$ cat src/rtl/wb4_fifo_pkg.sv
// Shared definitions for the WB4 FIFO reader: FSM encodings and credit sizing.
// Latency: n/a (constants and a constant function only).
// Backpressure: n/a.
package wb4_fifo_pkg;

  // Read-side FSM encodings. The 2'd3 code is never entered.
  localparam logic [1:0] ST_IDLE   = 2'd0;
  localparam logic [1:0] ST_ACTIVE = 2'd1;
  localparam logic [1:0] ST_DRAIN  = 2'd2;

  // Width of a counter that must hold every value 0..credits inclusive.
  function automatic int credit_width(input int credits);
    return $clog2(credits) + 1;
  endfunction

endpackage

$ cat src/rtl/wb4_fifo_reader_rbuf.sv
// Return buffer: register-based circular FIFO holding acked read data.
// Latency: a push is visible at the head on the cycle after the push edge.
// Backpressure: push is dropped only when full with no pop; the caller's
//   credit accounting keeps that from happening.
// Ports:
//   clk, rst      clock, asynchronous active-high reset
//   push, push_data  write one entry at the tail
//   pop           remove the head entry (ignored while empty)
//   head_data     current head entry (zero after reset)
//   full, empty, count  occupancy status
module wb4_fifo_reader_rbuf
  import wb4_fifo_pkg::*;
#(
  parameter int P_DATA_MSB = 7,
  parameter int P_CREDITS  = 4
) (
  input  logic                        clk,
  input  logic                        rst,
  input  logic                        push,
  input  logic [P_DATA_MSB:0]         push_data,
  input  logic                        pop,
  output logic [P_DATA_MSB:0]         head_data,
  output logic                        full,
  output logic                        empty,
  output logic [$clog2(P_CREDITS):0]  count
);

  localparam int PW = $clog2(P_CREDITS);
  localparam int CW = credit_width(P_CREDITS);
  localparam logic [PW-1:0] PTR_ONE = PW'(1);
  localparam logic [CW-1:0] CNT_ONE = CW'(1);
  localparam logic [CW-1:0] CNT_MAX = CW'(P_CREDITS);

  logic [P_DATA_MSB:0] mem [P_CREDITS];
  logic [PW-1:0]       wr_ptr;
  logic [PW-1:0]       rd_ptr;
  logic [CW-1:0]       cnt;
  logic                do_push;
  logic                do_pop;

  assign empty = (cnt == '0);
  assign full  = (cnt == CNT_MAX);
  assign count = cnt;

  // A pop frees the head slot on the same edge, so a push into a full
  // buffer is fine when it coincides with a pop.
  assign do_pop  = pop & ~empty;
  assign do_push = push & (~full | do_pop);

  // Head is read straight from the array: no bypass from push_data.
  assign head_data = mem[rd_ptr];

  // Pointers are PW bits wide and P_CREDITS is a power of two, so the
  // natural binary rollover gives the modulo-depth wrap.
  always_ff @(posedge clk or posedge rst) begin
    if (rst) begin
      wr_ptr <= '0;
      rd_ptr <= '0;
      cnt    <= '0;
      for (int i = 0; i < P_CREDITS; i++) begin
        mem[i] <= '0;
      end
    end else begin
      if (do_push) begin
        mem[wr_ptr] <= push_data;
        wr_ptr      <= wr_ptr + PTR_ONE;
      end
      if (do_pop) begin
        rd_ptr <= rd_ptr + PTR_ONE;
      end
      case ({do_push, do_pop})
        2'b10:   cnt <= cnt + CNT_ONE;
        2'b01:   cnt <= cnt - CNT_ONE;
        default: cnt <= cnt;
      endcase
    end
  end

endmodule

$ cat src/rtl/wb4_fifo_reader.sv
// Pulls words from a WB4 FIFO read port and re-emits them as a valid/ready stream.
// Latency: ack to o_stream_valid is 1 cycle; 1 beat/cycle sustained when ack latency < P_CREDITS.
// Backpressure: requests are credit-limited so acked data always has a buffer slot.
// Ports:
//   i_clk, i_rst                 clock, asynchronous active-high reset
//   i_enable                     level; permits new read requests
//   o_wb4_out_mcyc/mstb          WB4 cycle and read strobe to the FIFO
//   i_wb4_out_mack/mdata/mstall  WB4 ack, read data, stall (FIFO empty)
//   o_stream_valid/data, i_stream_ready  downstream stream
//   o_busy                       cycle open or buffered data pending
//   o_err                        sticky; an ack arrived with nothing in flight
module wb4_fifo_reader
  import wb4_fifo_pkg::*;
#(
  parameter int P_DATA_MSB = 7,
  parameter int P_CREDITS  = 4
) (
  input  logic                i_clk,
  input  logic                i_rst,
  input  logic                i_enable,
  output logic                o_wb4_out_mcyc,
  output logic                o_wb4_out_mstb,
  input  logic                i_wb4_out_mack,
  input  logic [P_DATA_MSB:0] i_wb4_out_mdata,
  input  logic                i_wb4_out_mstall,
  output logic                o_stream_valid,
  input  logic                i_stream_ready,
  output logic [P_DATA_MSB:0] o_stream_data,
  output logic                o_busy,
  output logic                o_err
);

  localparam int CW = credit_width(P_CREDITS);
  localparam int SW = CW + 1;
  localparam logic [CW-1:0] CNT_ONE      = CW'(1);
  localparam logic [SW-1:0] CREDIT_LIMIT = SW'(P_CREDITS);

  logic [1:0]    state;
  logic [1:0]    state_nxt;
  logic [CW-1:0] inflight;
  logic [CW-1:0] occupancy;
  logic [SW-1:0] credits_used;
  logic          credit_ok;
  logic          accept;
  logic          ack_ok;
  logic          ack_spurious;
  logic          buf_empty;
  logic          buf_full;
  logic          pop;

  // ---------------------------------------------------------------------
  // Credit accounting: every outstanding request plus every buffered word
  // owns one slot. Summed one bit wider so the compare cannot wrap.
  // ---------------------------------------------------------------------
  assign credits_used = {1'b0, inflight} + {1'b0, occupancy};
  assign credit_ok    = (credits_used < CREDIT_LIMIT) & ~buf_full;

  assign o_wb4_out_mcyc = (state == ST_ACTIVE) || (state == ST_DRAIN);
  // Strobe stays up through stalls as long as a slot is still reserved.
  assign o_wb4_out_mstb = (state == ST_ACTIVE) && credit_ok;

  assign accept       = o_wb4_out_mstb & ~i_wb4_out_mstall;
  assign ack_ok       = i_wb4_out_mack & (inflight != '0);
  assign ack_spurious = i_wb4_out_mack & (inflight == '0);

  // ---------------------------------------------------------------------
  // Read FSM
  // ---------------------------------------------------------------------
  always_comb begin
    state_nxt = state;
    case (state)
      ST_IDLE:   if (i_enable) state_nxt = ST_ACTIVE;
      ST_ACTIVE: if (!i_enable) state_nxt = ST_DRAIN;
      ST_DRAIN: begin
        // Re-enable wins over finishing the drain.
        if (i_enable)             state_nxt = ST_ACTIVE;
        else if (inflight == '0)  state_nxt = ST_IDLE;
      end
      default:   state_nxt = ST_IDLE;
    endcase
  end

  always_ff @(posedge i_clk or posedge i_rst) begin
    if (i_rst) begin
      state    <= ST_IDLE;
      inflight <= '0;
      o_err    <= 1'b0;
    end else begin
      state <= state_nxt;
      case ({accept, ack_ok})
        2'b10:   inflight <= inflight + CNT_ONE;
        2'b01:   inflight <= inflight - CNT_ONE;
        default: inflight <= inflight;
      endcase
      // An ack with nothing outstanding is dropped and flagged until reset.
      if (ack_spurious) begin
        o_err <= 1'b1;
      end
    end
  end

  // ---------------------------------------------------------------------
  // Return buffer and stream side
  // ---------------------------------------------------------------------
  assign o_stream_valid = ~buf_empty;
  assign pop            = o_stream_valid & i_stream_ready;
  assign o_busy         = o_wb4_out_mcyc | ~buf_empty;

  wb4_fifo_reader_rbuf #(
    .P_DATA_MSB (P_DATA_MSB),
    .P_CREDITS  (P_CREDITS)
  ) u_rbuf (
    .clk       (i_clk),
    .rst       (i_rst),
    .push      (ack_ok),
    .push_data (i_wb4_out_mdata),
    .pop       (pop),
    .head_data (o_stream_data),
    .full      (buf_full),
    .empty     (buf_empty),
    .count     (occupancy)
  );

endmodule

$ cat config.mk
export PLATFORM = ihp-sg13g2
export DESIGN_NAME = wb4_fifo_reader
export DESIGN_NICKNAME = d
export VERILOG_FILES = /design/src/rtl/wb4_fifo_pkg.sv /design/src/rtl/wb4_fifo_reader_rbuf.sv /design/src/rtl/wb4_fifo_reader.sv
export SDC_FILE = /design/constraint.sdc
export NUM_CORES = 1
export LEC_CHECK = 0
export BUFFER_PORTS_ARGS = -buffer_cell sg13g2_buf_1
export CORE_AREA = 20 20 105 108
export CTS_CLUSTER_SIZE = 5
export DETAILED_ROUTE_END_ITERATION = 7
export DIE_AREA = 0 0 125 128
export GPL_TIMING_DRIVEN = 1
export HOLD_SLACK_MARGIN = 0.08
export PLACE_DENSITY = 0.81
export SYNTH_ARGS = -nofsm -noshare
export SYNTH_HDL_FRONTEND = slang
export SYNTH_SLANG_ARGS = --single-unit
$ cat constraint.sdc
create_clock -name i_clk -period 1.37 [get_ports i_clk]
set_clock_uncertainty 0.05 [all_clocks]
set_input_delay 0.0685 -clock i_clk [delete_from_list [all_inputs] [get_ports i_clk]]
set_output_delay 0.0685 -clock i_clk [all_outputs]
set_load 0.1 [all_outputs]
---- Word level (Yosys, flattened, before mapping) ----
Index checks and enable logic that the tools add are counted.
storage, ports and cells
  flip-flop bits (word level) ............. 45
  bits in latches ......................... 0
  bits in writable memories ............... 0
  bits in read-only memories .............. 0
  input bits .............................. 14
  output and inout port bits .............. 13
  memories ................................ 0
cells by class
  add/subtract/negate cells ............... 7
  multiply operators ...................... 0
  divide/modulo/power cells ............... 0
  order comparisons ....................... 4
  eq/ne operators ......................... 10
  shift-type cells ........................ 0
  muxes and demuxes ....................... 13
  bitwise logic cells ..................... 14
  reduce and logical (&&, ||, !) cells .... 10
operator list
  operator               count
  $bwmux W32             1
  $mux W8                3
  $bmux W8 S2            1
  $demux W8 S2           1
  $pmux W3 S2            2
  $mux W2                4
  $and A1 B1 Y1          7
  $add A3 B1 Y3 const B  2
  $eq A2 B1 Y1 const B   3
  $eq A2 B2 Y1 const B   3
  $ge A3 B3 Y1 const B   2
  $logic_not A3 Y1       2
  $not A2 Y3             2
  $pmux W2 S3            1
  $sub A3 B1 Y3 const B  2
  $add A2 B1 Y2 const B  2
  $add A3 B3 Y4          1
  $lt A4 B3 Y1 const B   1
  $ne A2 B2 Y1 const B   2
  $reduce_bool A2 Y1     2
  $eq A3 B3 Y1 const B   1
  $lt A3 B1 Y1 const B   1
  $ne A3 B2 Y1 const B   1
  $not A1 Y1             3
  other kinds (6)        8

---- Logic depth before layout (Yosys ltp) ----
Gate-level depths: netlist of run 1.
  depth after elaboration ................. 8
  gate-level depth with buffers ........... 6
  mapped depth without buffers ............ 5

---- Modules after synthesis ----
From an unflattened synthesis of run 1, not the netlist that was laid out.
second synthesis, totals
  cells, all modules ...................... 170
  area total of the unflattened synthesis .. 3986.2 µm²
by module, submodules not included
  module                instances  cells an instance  area an instance (µm²)  sequential area each (µm²)
  wb4_fifo_reader_rbuf  1          129                3371.1                  1910.6
  wb4_fifo_reader       1          41                 615.0                   293.9

---- Worst setup path after synthesis of run 1 ----
Ideal clock, no wire load.
  path kind ............................... reg-to-output
  start point ............................. reg state[1]
  end point ............................... out o_busy
  arrival time ............................ 1.359 ns
  required time ........................... 1.252 ns
  setup slack ............................. -0.108 ns
  cell stages (with the launch flop) ...... 3
  buffers on the path ..................... 0
  cells stage by stage .................... dfrbpq_1 xor2_1 or2_1
on the way
  longest elaborated chain between the ends .. 3
  elaborated cells between the ends (all ways) .. 4
  classes of those cells .................. 2 x eq/ne; 1 x bitwise; 1 x reduce/logical
ends and longest elaborated chain
  item                                          RTL line                source
  start: declaration                            wb4_fifo_reader.sv:38   logic [1:0] state;
  start signal: assignment                      wb4_fifo_reader.sv:89   state <= state_nxt;
  $eq A2 B1 Y1 or $eq A2 B2 Y1 (tied branches)  wb4_fifo_reader.sv:58   assign o_wb4_out_mcyc = (state == ST_ACTIVE) || (state == ST_DRAIN);
  $logic_or A1 B1 Y1 (*)                        wb4_fifo_reader.sv:58
  via o_wb4_out_mcyc                            wb4_fifo_reader.sv:21   output logic o_wb4_out_mcyc,
  $or A1 B1 Y1 (*)                              wb4_fifo_reader.sv:107  assign o_busy = o_wb4_out_mcyc | ~buf_empty;
  end: declaration                              wb4_fifo_reader.sv:29   output logic o_busy,
The timed path passes the listed nets; every way through them passes the cells marked *.

---- Worst setup path after layout of run 1 ----
  start point ............................. reg u_rbuf.cnt[1] (netlist: u_rbuf.count[1])
  end point ............................... out o_wb4_out_mstb
on the way
  longest elaborated chain between the ends .. 4
  elaborated cells between the ends (all ways) .. 6
  classes of those cells .................. 1 x add/sub; 1 x order compare; 1 x eq/ne; 2 x bitwise; 1 x reduce/logical
ends and longest elaborated chain
  item                                           RTL line                                           source
  start: declaration                             wb4_fifo_reader_rbuf.sv:37                         logic [CW-1:0] cnt;
  start signal: assignment                       wb4_fifo_reader_rbuf.sv:72                         2'b10: cnt <= cnt + CNT_ONE;
  start signal: assignment                       wb4_fifo_reader_rbuf.sv:73                         2'b01: cnt <= cnt - CNT_ONE;
  start signal: assignment                       wb4_fifo_reader_rbuf.sv:74                         default: cnt <= cnt;
  $add A3 B3 Y4 or $eq A3 B3 Y1 (tied branches)  wb4_fifo_reader.sv:55, wb4_fifo_reader_rbuf.sv:42
  $lt A4 B3 Y1 or $not A1 Y1 (tied branches)     wb4_fifo_reader.sv:56                              assign credit_ok = (credits_used < CREDIT_LIMIT) & ~buf_full;
  $and A1 B1 Y1 (*)                              wb4_fifo_reader.sv:56
  $logic_and A1 B1 Y1 (*)                        wb4_fifo_reader.sv:60                              assign o_wb4_out_mstb = (state == ST_ACTIVE) && credit_ok;
  end: declaration                               wb4_fifo_reader.sv:22                              output logic o_wb4_out_mstb,
Mark *: on every way between the ends. The rest lies on a longest branch, timed or not.

==> results.md, run 1 <==
* Run status: finished, final reports clean
* Design area at between 4000 and 5000 um^2
* Commonest cells in the netlist: 45 x dfrbpq_1, 33 x mux2_1, 10 x inv_1, 8 x mux4_1, 7 x o21ai_1
* Most common cell in the synthesized netlist: dfrbpq_1
* Peak VDD IR at 8.42 mV
* Final Wtd Congestion at 0.516
* Yosys reg bits at 45
* Period utilization at 94.5%
* Synth Warn # at 1
* N_diodes at 0
* Metal3 routed WL at between 2 and 3 mm
* Slew @ Worst Pin at 0.426 ns
* Vias in the first global route at 1536
* Reg area at 2200 um^2
* Crit-path leading delay family: buffers and inverters
* Global-route wire length before repair at 10.1 mm
* Reg-to-Reg Start: inflight[0]
* Count of cell types in the netlist at 27
* Initial antenna violation count at 0
* Gr ovfl total at 0
* Critical path type: flip-flop to output pin
* Slew headroom at 83.0%
* Clk sinks at 45
* Fillers at 326
* Largest net degree at the start of global routing at 9
* WHS at 0.115 ns
* Clock Path Buffers at 2
* DR vias at 1482
* Post-Synthesis Net Count at 175
* Initial Utilization at a little over half
* Worst-path fanout max at 7
* Max-fanout violation count at 0
* Crit path from: u_rbuf.count[1]
* Hold Crit Class: primary input to async pin
* Area Growth Syn to Fin at 17.1%
* Dpl hpwl at around 4.9 mm
* Slew Viols, Final at 0
* Tmin final at 1.29 ns
* # Max-Cap Violations at 0
* Leak at 190 nW
* Routed Wire Length at 6.44 mm
* Ys flop type: dfrbpq_1
* Router iterations before antenna repair at 4
* Via density at 6.62
* Layout cell share with drive strength beyond 1 at 11.2%
* PortBufs at 26
* Reg clk slew, reported paths at 0.04 ns
* Avg Cell Area, Syn at between 20 and 25 um^2
* Crit path largest cell delay at 0.18 ns
* Area share of the largest cell type after synthesis at 57.4%
* Multi-input gate area at approximately 1500 um^2
* DR iter-0 viols at 65
* Startpoint Class: flip-flop
* # rows at 22
* Worst-path cell chain: buf_1 -> inv_1 -> a21oi_1 -> or4_1 -> inv_1 -> buf_4
* Die height at 128 um
* Placed inst area at ~4200 um^2
* Worst EP required at 1.25 ns
* Fin. Hold Viols at 0
* Die width at 125 um
* Layout Nets at between 200 and 250
* Die area at between 15000 and 20000 um^2
* CTS tree: built
* Routed Antenna Nets at 0
* H-tree depth at 3
* WL/cell at 28.7 um
* Power per cell area at 1330 nW/um^2
* Slowest-stage cell, CP: dfrbpq_1
* Clk Latency, worst-skew pair at 0.22 ns
* GRT Util Overall at 5.86%
* Core ar. at between 7000 and 8000 um^2
* Cell accounting for the most synthesized area: dfrbpq_1
* Mapped Cells at 161
* Setup Viol. Count Final at 0
* WP data arrival at between 1 and 1.5 ns
* Metal2 wire length at 3.29 mm
* I/O pin cnt at 27
* Clock Tree Root: buf_4
* RSZ-0062 raised after global routing: no
* CTS buffer count at 9
* Synthesized area at roughly 3800 um^2
* Post-synthesis sequential area ratio at a little under three fifths
* Cell with the most instances on the worst path: inv_1
* Metal4 routed WL at approximately 540 um
* Remaining DRCs at 0
* Critical path buffers and inverters at 4
* Crit end category: output pin
* Max Clock Freq at approximately 770 MHz
* Top cells by area, synth: dfrbpq_1 57%, mux2_1 16%, mux4_1 7.9%
* Well Taps at 0
## cell usage in the layout (no fill, tap or decap), drive strengths merged, types with 3 or more instances in the layout
cell,count
a21oi,6
xor2,3
mux4,8
xnor2,5
mux2,33
nand3,5
dfrbpq,45
nor2,6
o21ai,7
inv,13
nand2,7
dlygate4sd3,11
buf,55
## path summary, 6_finish.rpt
kind,to,slack (ns),cells after the start
max,o_wb4_out_mstb,0.08,6
min reg2reg,o_err,0.24,2
min,u_rbuf.count[0],0.11,2
max reg2reg,u_rbuf.mem[17],0.10,6
max in group asynchronous,u_rbuf.mem[21],0.73,4
min in group i_clk,u_rbuf.rd_ptr[0],0.13,4
## what timing repair did
action                                  4_1_cts  5_1_grt
hold endpoints to repair                     37        0
endpoints found under the setup margin        0       21
hold buffers                                 11        0
setup buffers                                 0        1
resized for setup                             0        2
## flip-flops by register name, summed over array words and instances, names as in the netlist
register,count
inflight,3
u_rbuf.mem,32
o_err,1
u_rbuf.rd_ptr,2
u_rbuf.wr_ptr,2
u_rbuf.count,3
state,2
## layer usage
metal   vias to the layer above  track usage, %  part of all wire (%)
Metal3                       80            8.17                    40
Metal1                      747               -                     -
Metal5                        -               0                     0
Metal4                        0           0.574                   8.4
Metal2                      655            15.9                    51
## power breakdown
group / switching (mW) / internal (mW) / total (mW)
Sequential: 0.290 / 2.61 / 2.90
Clock: 0.281 / 0.248 / 0.529
Combinational: 1.50 / 1.05 / 2.55
## stage by stage
stage	TNS [ns]	util, %	power [mW]	std cells	setup slack (ns)
after floorplan	-0.0309	-	4.88	161	-0.0309
after global placement	0	59.1	5.37	200	0.109
after CTS	0	63.8	6.00	223	0.0220
final	0	64.0	5.98	224	0.0757
after detailed placement	0	59.1	5.45	200	0.0504
after global routing	0	64.0	6.20	224	0.00800
## layout make-up
cell class / instances / area share [%]
Sequential cell: 45 / 49.0
Clock inverter: 3 / 0.363
Inverter: 10 / 1.21
Clock buffer: 9 / 2.91
Timing Repair Buffer: 57 / 12.9
Multi-Input combinational cell: 100 / 33.6
## cell families after synthesis
kind of cell | share of synthesized area (%)
mux | 23.5
buf+inv | 3.35
compound gates | 4.34
simple gates | 8.36
flops | 57.4
xor+xnor | 3.02
No activity file was read; power rests on OpenSTA's default activity.
==> run 2, diff against run 1 <==
Settings changed: CORE_AREA 20 20 105 108 to 20 20 107 110, DIE_AREA 0 0 125 128 to 0 0 127 130, PLACE_DENSITY 0.81 to 0.8, SYNTH_HIERARCHICAL set to 1.
==> run 2 against run 1 <==
Clock-buffer cell count unchanged. Cell area rose by 2.9%. Global-route usage decreased by 0.52 points. Clock power decreased by 1%. Sequential share of layout area fell by 1.4 points. Maximum frequency up 0.84%. Sequential power decreased by 1%. Area after synthesis increased by 3.8%. Combinational power increased by 6%. Critical path depth fell by 3. Synthesized cell count is 5.6% higher. Critical endpoint is now o_stream_data[6]. Largest power group unchanged. Highest routed layer unchanged.
==> results.md, run 2 <==
* DR iter-0 viols at 72 (was 65)
* Via density at 5.90 (was 6.62)
* Layout Nets at 252 (was 237)
* Routed Wire Length at 6.08 mm (was 6.44 mm)
* Clock Path Buffers at 2 (unchanged)
* Complex-gate fraction of the synthesized area at 2.96% (was 4.34%)
* RSZ-0062 raised after global routing: no (unchanged)
* Largest register FFs at 32 (unchanged)
* Most common cell in the synthesized netlist: dfrbpq_1 (unchanged)
* Slew headroom at 83.3% (was 83.0%)
* Fin. Hold Viols at 0 (unchanged)
* Reg-to-Reg Start: u_rbuf/count[0] (was inflight[0])
* Ys flop type: dfrbpq_1 (unchanged)
* Clk sinks at 45 (unchanged)
* Period utilization at 93.7% (was 94.5%)
* Well Taps at 0 (unchanged)
* Yosys reg bits at 45 (unchanged)
* CTS tree: built (unchanged)
* Mapped Cells at 170 (was 161)
* GRT Util Overall at 5.34% (was 5.86%)
* Reg clk slew, reported paths at 0.05 ns (was 0.04 ns)
* Run status: finished, final reports clean (unchanged)
* I/O pin cnt at 27 (unchanged)
* Peak VDD IR at 7.86 mV (was 8.42 mV)
* Routed Antenna Nets at 0 (unchanged)
* Critical path type: flip-flop to output pin (unchanged)
* Fin util at 61.6% (was 64.0%)
* Post-Synthesis Net Count at 184 (was 175)
* Die width at 127 um (was 125 um)
* Area share of the largest cell type after synthesis at 55.3% (was 57.4%)
* Hold Crit Class: primary input to async pin (unchanged)
* Post-synthesis sequential area ratio at 55.3% (was 57.4%)
* Reg with most FFs: u_rbuf/mem (was u_rbuf.mem)
* Worst EP required at 1.25 ns (about the same)
* Commonest cells in the netlist: 45 x dfrbpq_1, 33 x mux2_1, 10 x inv_1, 8 x mux4_1, 7 x nand2b_1 (was 45 x dfrbpq_1, 33 x mux2_1, 10 x inv_1, 8 x mux4_1, 7 x o21ai_1)
* # Max-Cap Violations at 0 (unchanged)
* Clk Latency, worst-skew pair at 0.23 ns (was 0.22 ns)
* Area share of and/or/nand/nor cells after synthesis at 11.2% (was 8.36%)
* Router iterations before antenna repair at 4 (unchanged)
* Cell accounting for the most synthesized area: dfrbpq_1 (unchanged)
* Logic pwr share at 44.5% (was 42.6%)
* Tmin final at 1.28 ns (was 1.29 ns)
* Global-route wire length before repair at 9.63 mm (was 10.1 mm)
* Layout cell share with drive strength beyond 1 at 13.0% (was 11.2%)
* PortBufs at 26 (unchanged)
* Reg-to-reg setup timing slack at 0.09 ns (was 0.10 ns)
* Clock Tree Root: buf_4 (unchanged)
* N_diodes at 0 (unchanged)
* Die height at 130 um (was 128 um)
* Worst-path fanout max at 4 (was 7)
* H-tree depth at 3 (unchanged)
* WP data arrival at 1.17 ns (was 1.18 ns)
* Clock power frac at 8.6% (was 8.8%)
* # rows at 23 (was 22)
* Post-synthesis mux area share at 22.7% (was 23.5%)
* Sw Ratio at 34.4% (was 34.6%)
* WL/cell at 25.4 um (was 28.7 um)
* Int Pwr at 4.00 mW (was 3.91 mW)
* Remaining DRCs at 0 (unchanged)
* Synth Warn # at 4 (was 1)
* Design area at 4630 um^2 (was 4500 um^2)
* Die area at 16500 um^2 (was 16000 um^2)
* Area Growth Syn to Fin at 16.1% (was 17.1%)
* Startpoint Class: flip-flop (unchanged)
* Avg Cell Area, Syn at 23.4 um^2 (was 23.9 um^2)
* Sw Pwr at 2.09 mW (was 2.07 mW)
* Slew @ Worst Pin at 0.418 ns (was 0.426 ns)
* Count of cell types in the netlist at 32 (was 27)
* Setup Viol. Count Final at 0 (unchanged)
* Flop pwr share at 46.9% (was 48.6%)
* Crit end category: output pin (unchanged)
* Slew Viols, Final at 0 (unchanged)
* Power per cell area at 1320 nW/um^2 (was 1330 nW/um^2)
* Commonest cells after routing, fill and taps aside: 45 x dfrbpq_1, 41 x buf_1, 33 x mux2_1 (was 45 x dfrbpq_1, 33 x mux2_1, 33 x buf_1)
* Final Wtd Congestion at 0.462 (was 0.516)
* Largest net degree at the start of global routing at 9 (unchanged)
* Dpl hpwl at 4.65 mm (was 4.89 mm)
* Top cells by area, synth: dfrbpq_1 55%, mux2_1 15%, mux4_1 7.6% (was dfrbpq_1 57%, mux2_1 16%, mux4_1 7.9%)
* DR vias at 1410 (was 1482)
* Vias in the first global route at 1533 (was 1536)
* Max-fanout violation count at 0 (unchanged)
* Worst-case reg-to-reg path depth at 7 (was 6)
* Main combinational cell family by area after synthesis: multiplexers (unchanged)
* Leak at 211 nW (was 190 nW)
* Initial Utilization at 53.1% (was 54.7%)
* Synthesized area at 3990 um^2 (was 3840 um^2)
* Initial antenna violation count at 0 (unchanged)
* Placed inst area at 4280 um^2 (was 4150 um^2)
* CTS buffer count at 9 (unchanged)
* Gr ovfl total at 0 (unchanged)
* Post-synthesis xor/xnor area fraction at 2.55% (was 3.02%)
* R2R Path End: inflight[1] (was u_rbuf.mem[17])
* Max Clock Freq at 779 MHz (was 773 MHz)
* Core ar. at 7510 um^2 (was 7030 um^2)
* Commonest non-fill, non-tap cell in the layout: dfrbpq_1 (unchanged)
==> run 2: changes by cell type in the layout (fill, tap and decap cells not counted), sizes merged, moves of 3 or more <==
cell,previous run,this run
buf,55,63
and2,0,4
nand2b,2,7
nor3,2,5
nor2b,2,6
o21ai,7,4
==> run 2: worst max path at each step <==
stage                                start  cells after the start               end  slack [ns]
after CTS                      inflight[0]                      8    u_rbuf/mem[18]      -0.007
final                     u_rbuf/rd_ptr[0]                      3  o_stream_data[6]        0.09
after floorplan            u_rbuf/count[0]                      8    u_rbuf/mem[24]        0.06
after global placement         inflight[2]                      8     u_rbuf/mem[5]       0.007
after global routing       u_rbuf/count[1]                      7       inflight[1]       0.004
after detailed placement   u_rbuf/count[2]                      6    u_rbuf/mem[24]       -0.06
==> run 2: logic make-up after synthesis <==
family,count (synthesis)
AO/OA/AOI/OAI,12
XOR/XNOR,7
buffers and inverters,18
flip-flops,45
multiplexers,41
AND/OR/NAND/NOR,47
==> run 2: area by class of cell <==
type / count / area [um^2]
Sequential cell: 45 / 2200
Timing Repair Buffer: 65 / 639
Inverter: 10 / 54.4
Clock inverter: 3 / 16.3
Clock buffer: 9 / 131
Multi-Input combinational cell: 107 / 1580
Fill cell: 365 / 2880
==> run 2: power groups by stage <==
stage               Combinational, mW  Sequential [mW]  Clock (mW)
floorplan                        2.23             2.81           0
global placement                 2.66             2.87           0
detailed placement               2.70             2.89           0
CTS                              2.73             2.87       0.536
global route                     2.86             2.90       0.584
finish                           2.71             2.86       0.523
==> run 2: critical path, stage by stage (launching register included) <==
cell and delay, ns:
dfrbpq_1 0.27, buf_1 0.23, mux4_1 0.28, buf_4 0.15
==> run 2: per-layer routing <==
| metal | vias up | global-route usage, % | wire [um] |
|---|---|---|---|
| Metal5 | - | 0 | 0 |
| Metal4 | 0 | 0 | 71 |
| Metal3 | 10 | 7.68 | 2480 |
| Metal2 | 621 | 14.4 | 3530 |
| Metal1 | 779 | - | - |
==> run 2: metrics by stage <==
step,power [mW],hold WS [ns],worst slack [ns],std cells,setup TNS [ns]
CTS,6.13,0.0187,-0.00734,239,-0.0382
finish,6.09,0.119,0.0864,239,0
global placement,5.53,0.171,0.00693,215,0
detailed placement,5.59,0.170,-0.0645,215,-0.451
floorplan,5.03,0.108,0.0588,170,0
global route,6.35,0.115,0.00445,239,0
==> run 2: repair_timing <==
action / 4_1_cts / 5_1_grt
gates resized for setup: 0 / 3
setup endpoints to repair: 19 / 19
pin swaps: 1 / 2
hold buffers: 10 / 1
setup buffers: 2 / 0
hold endpoints to repair: 37 / 4
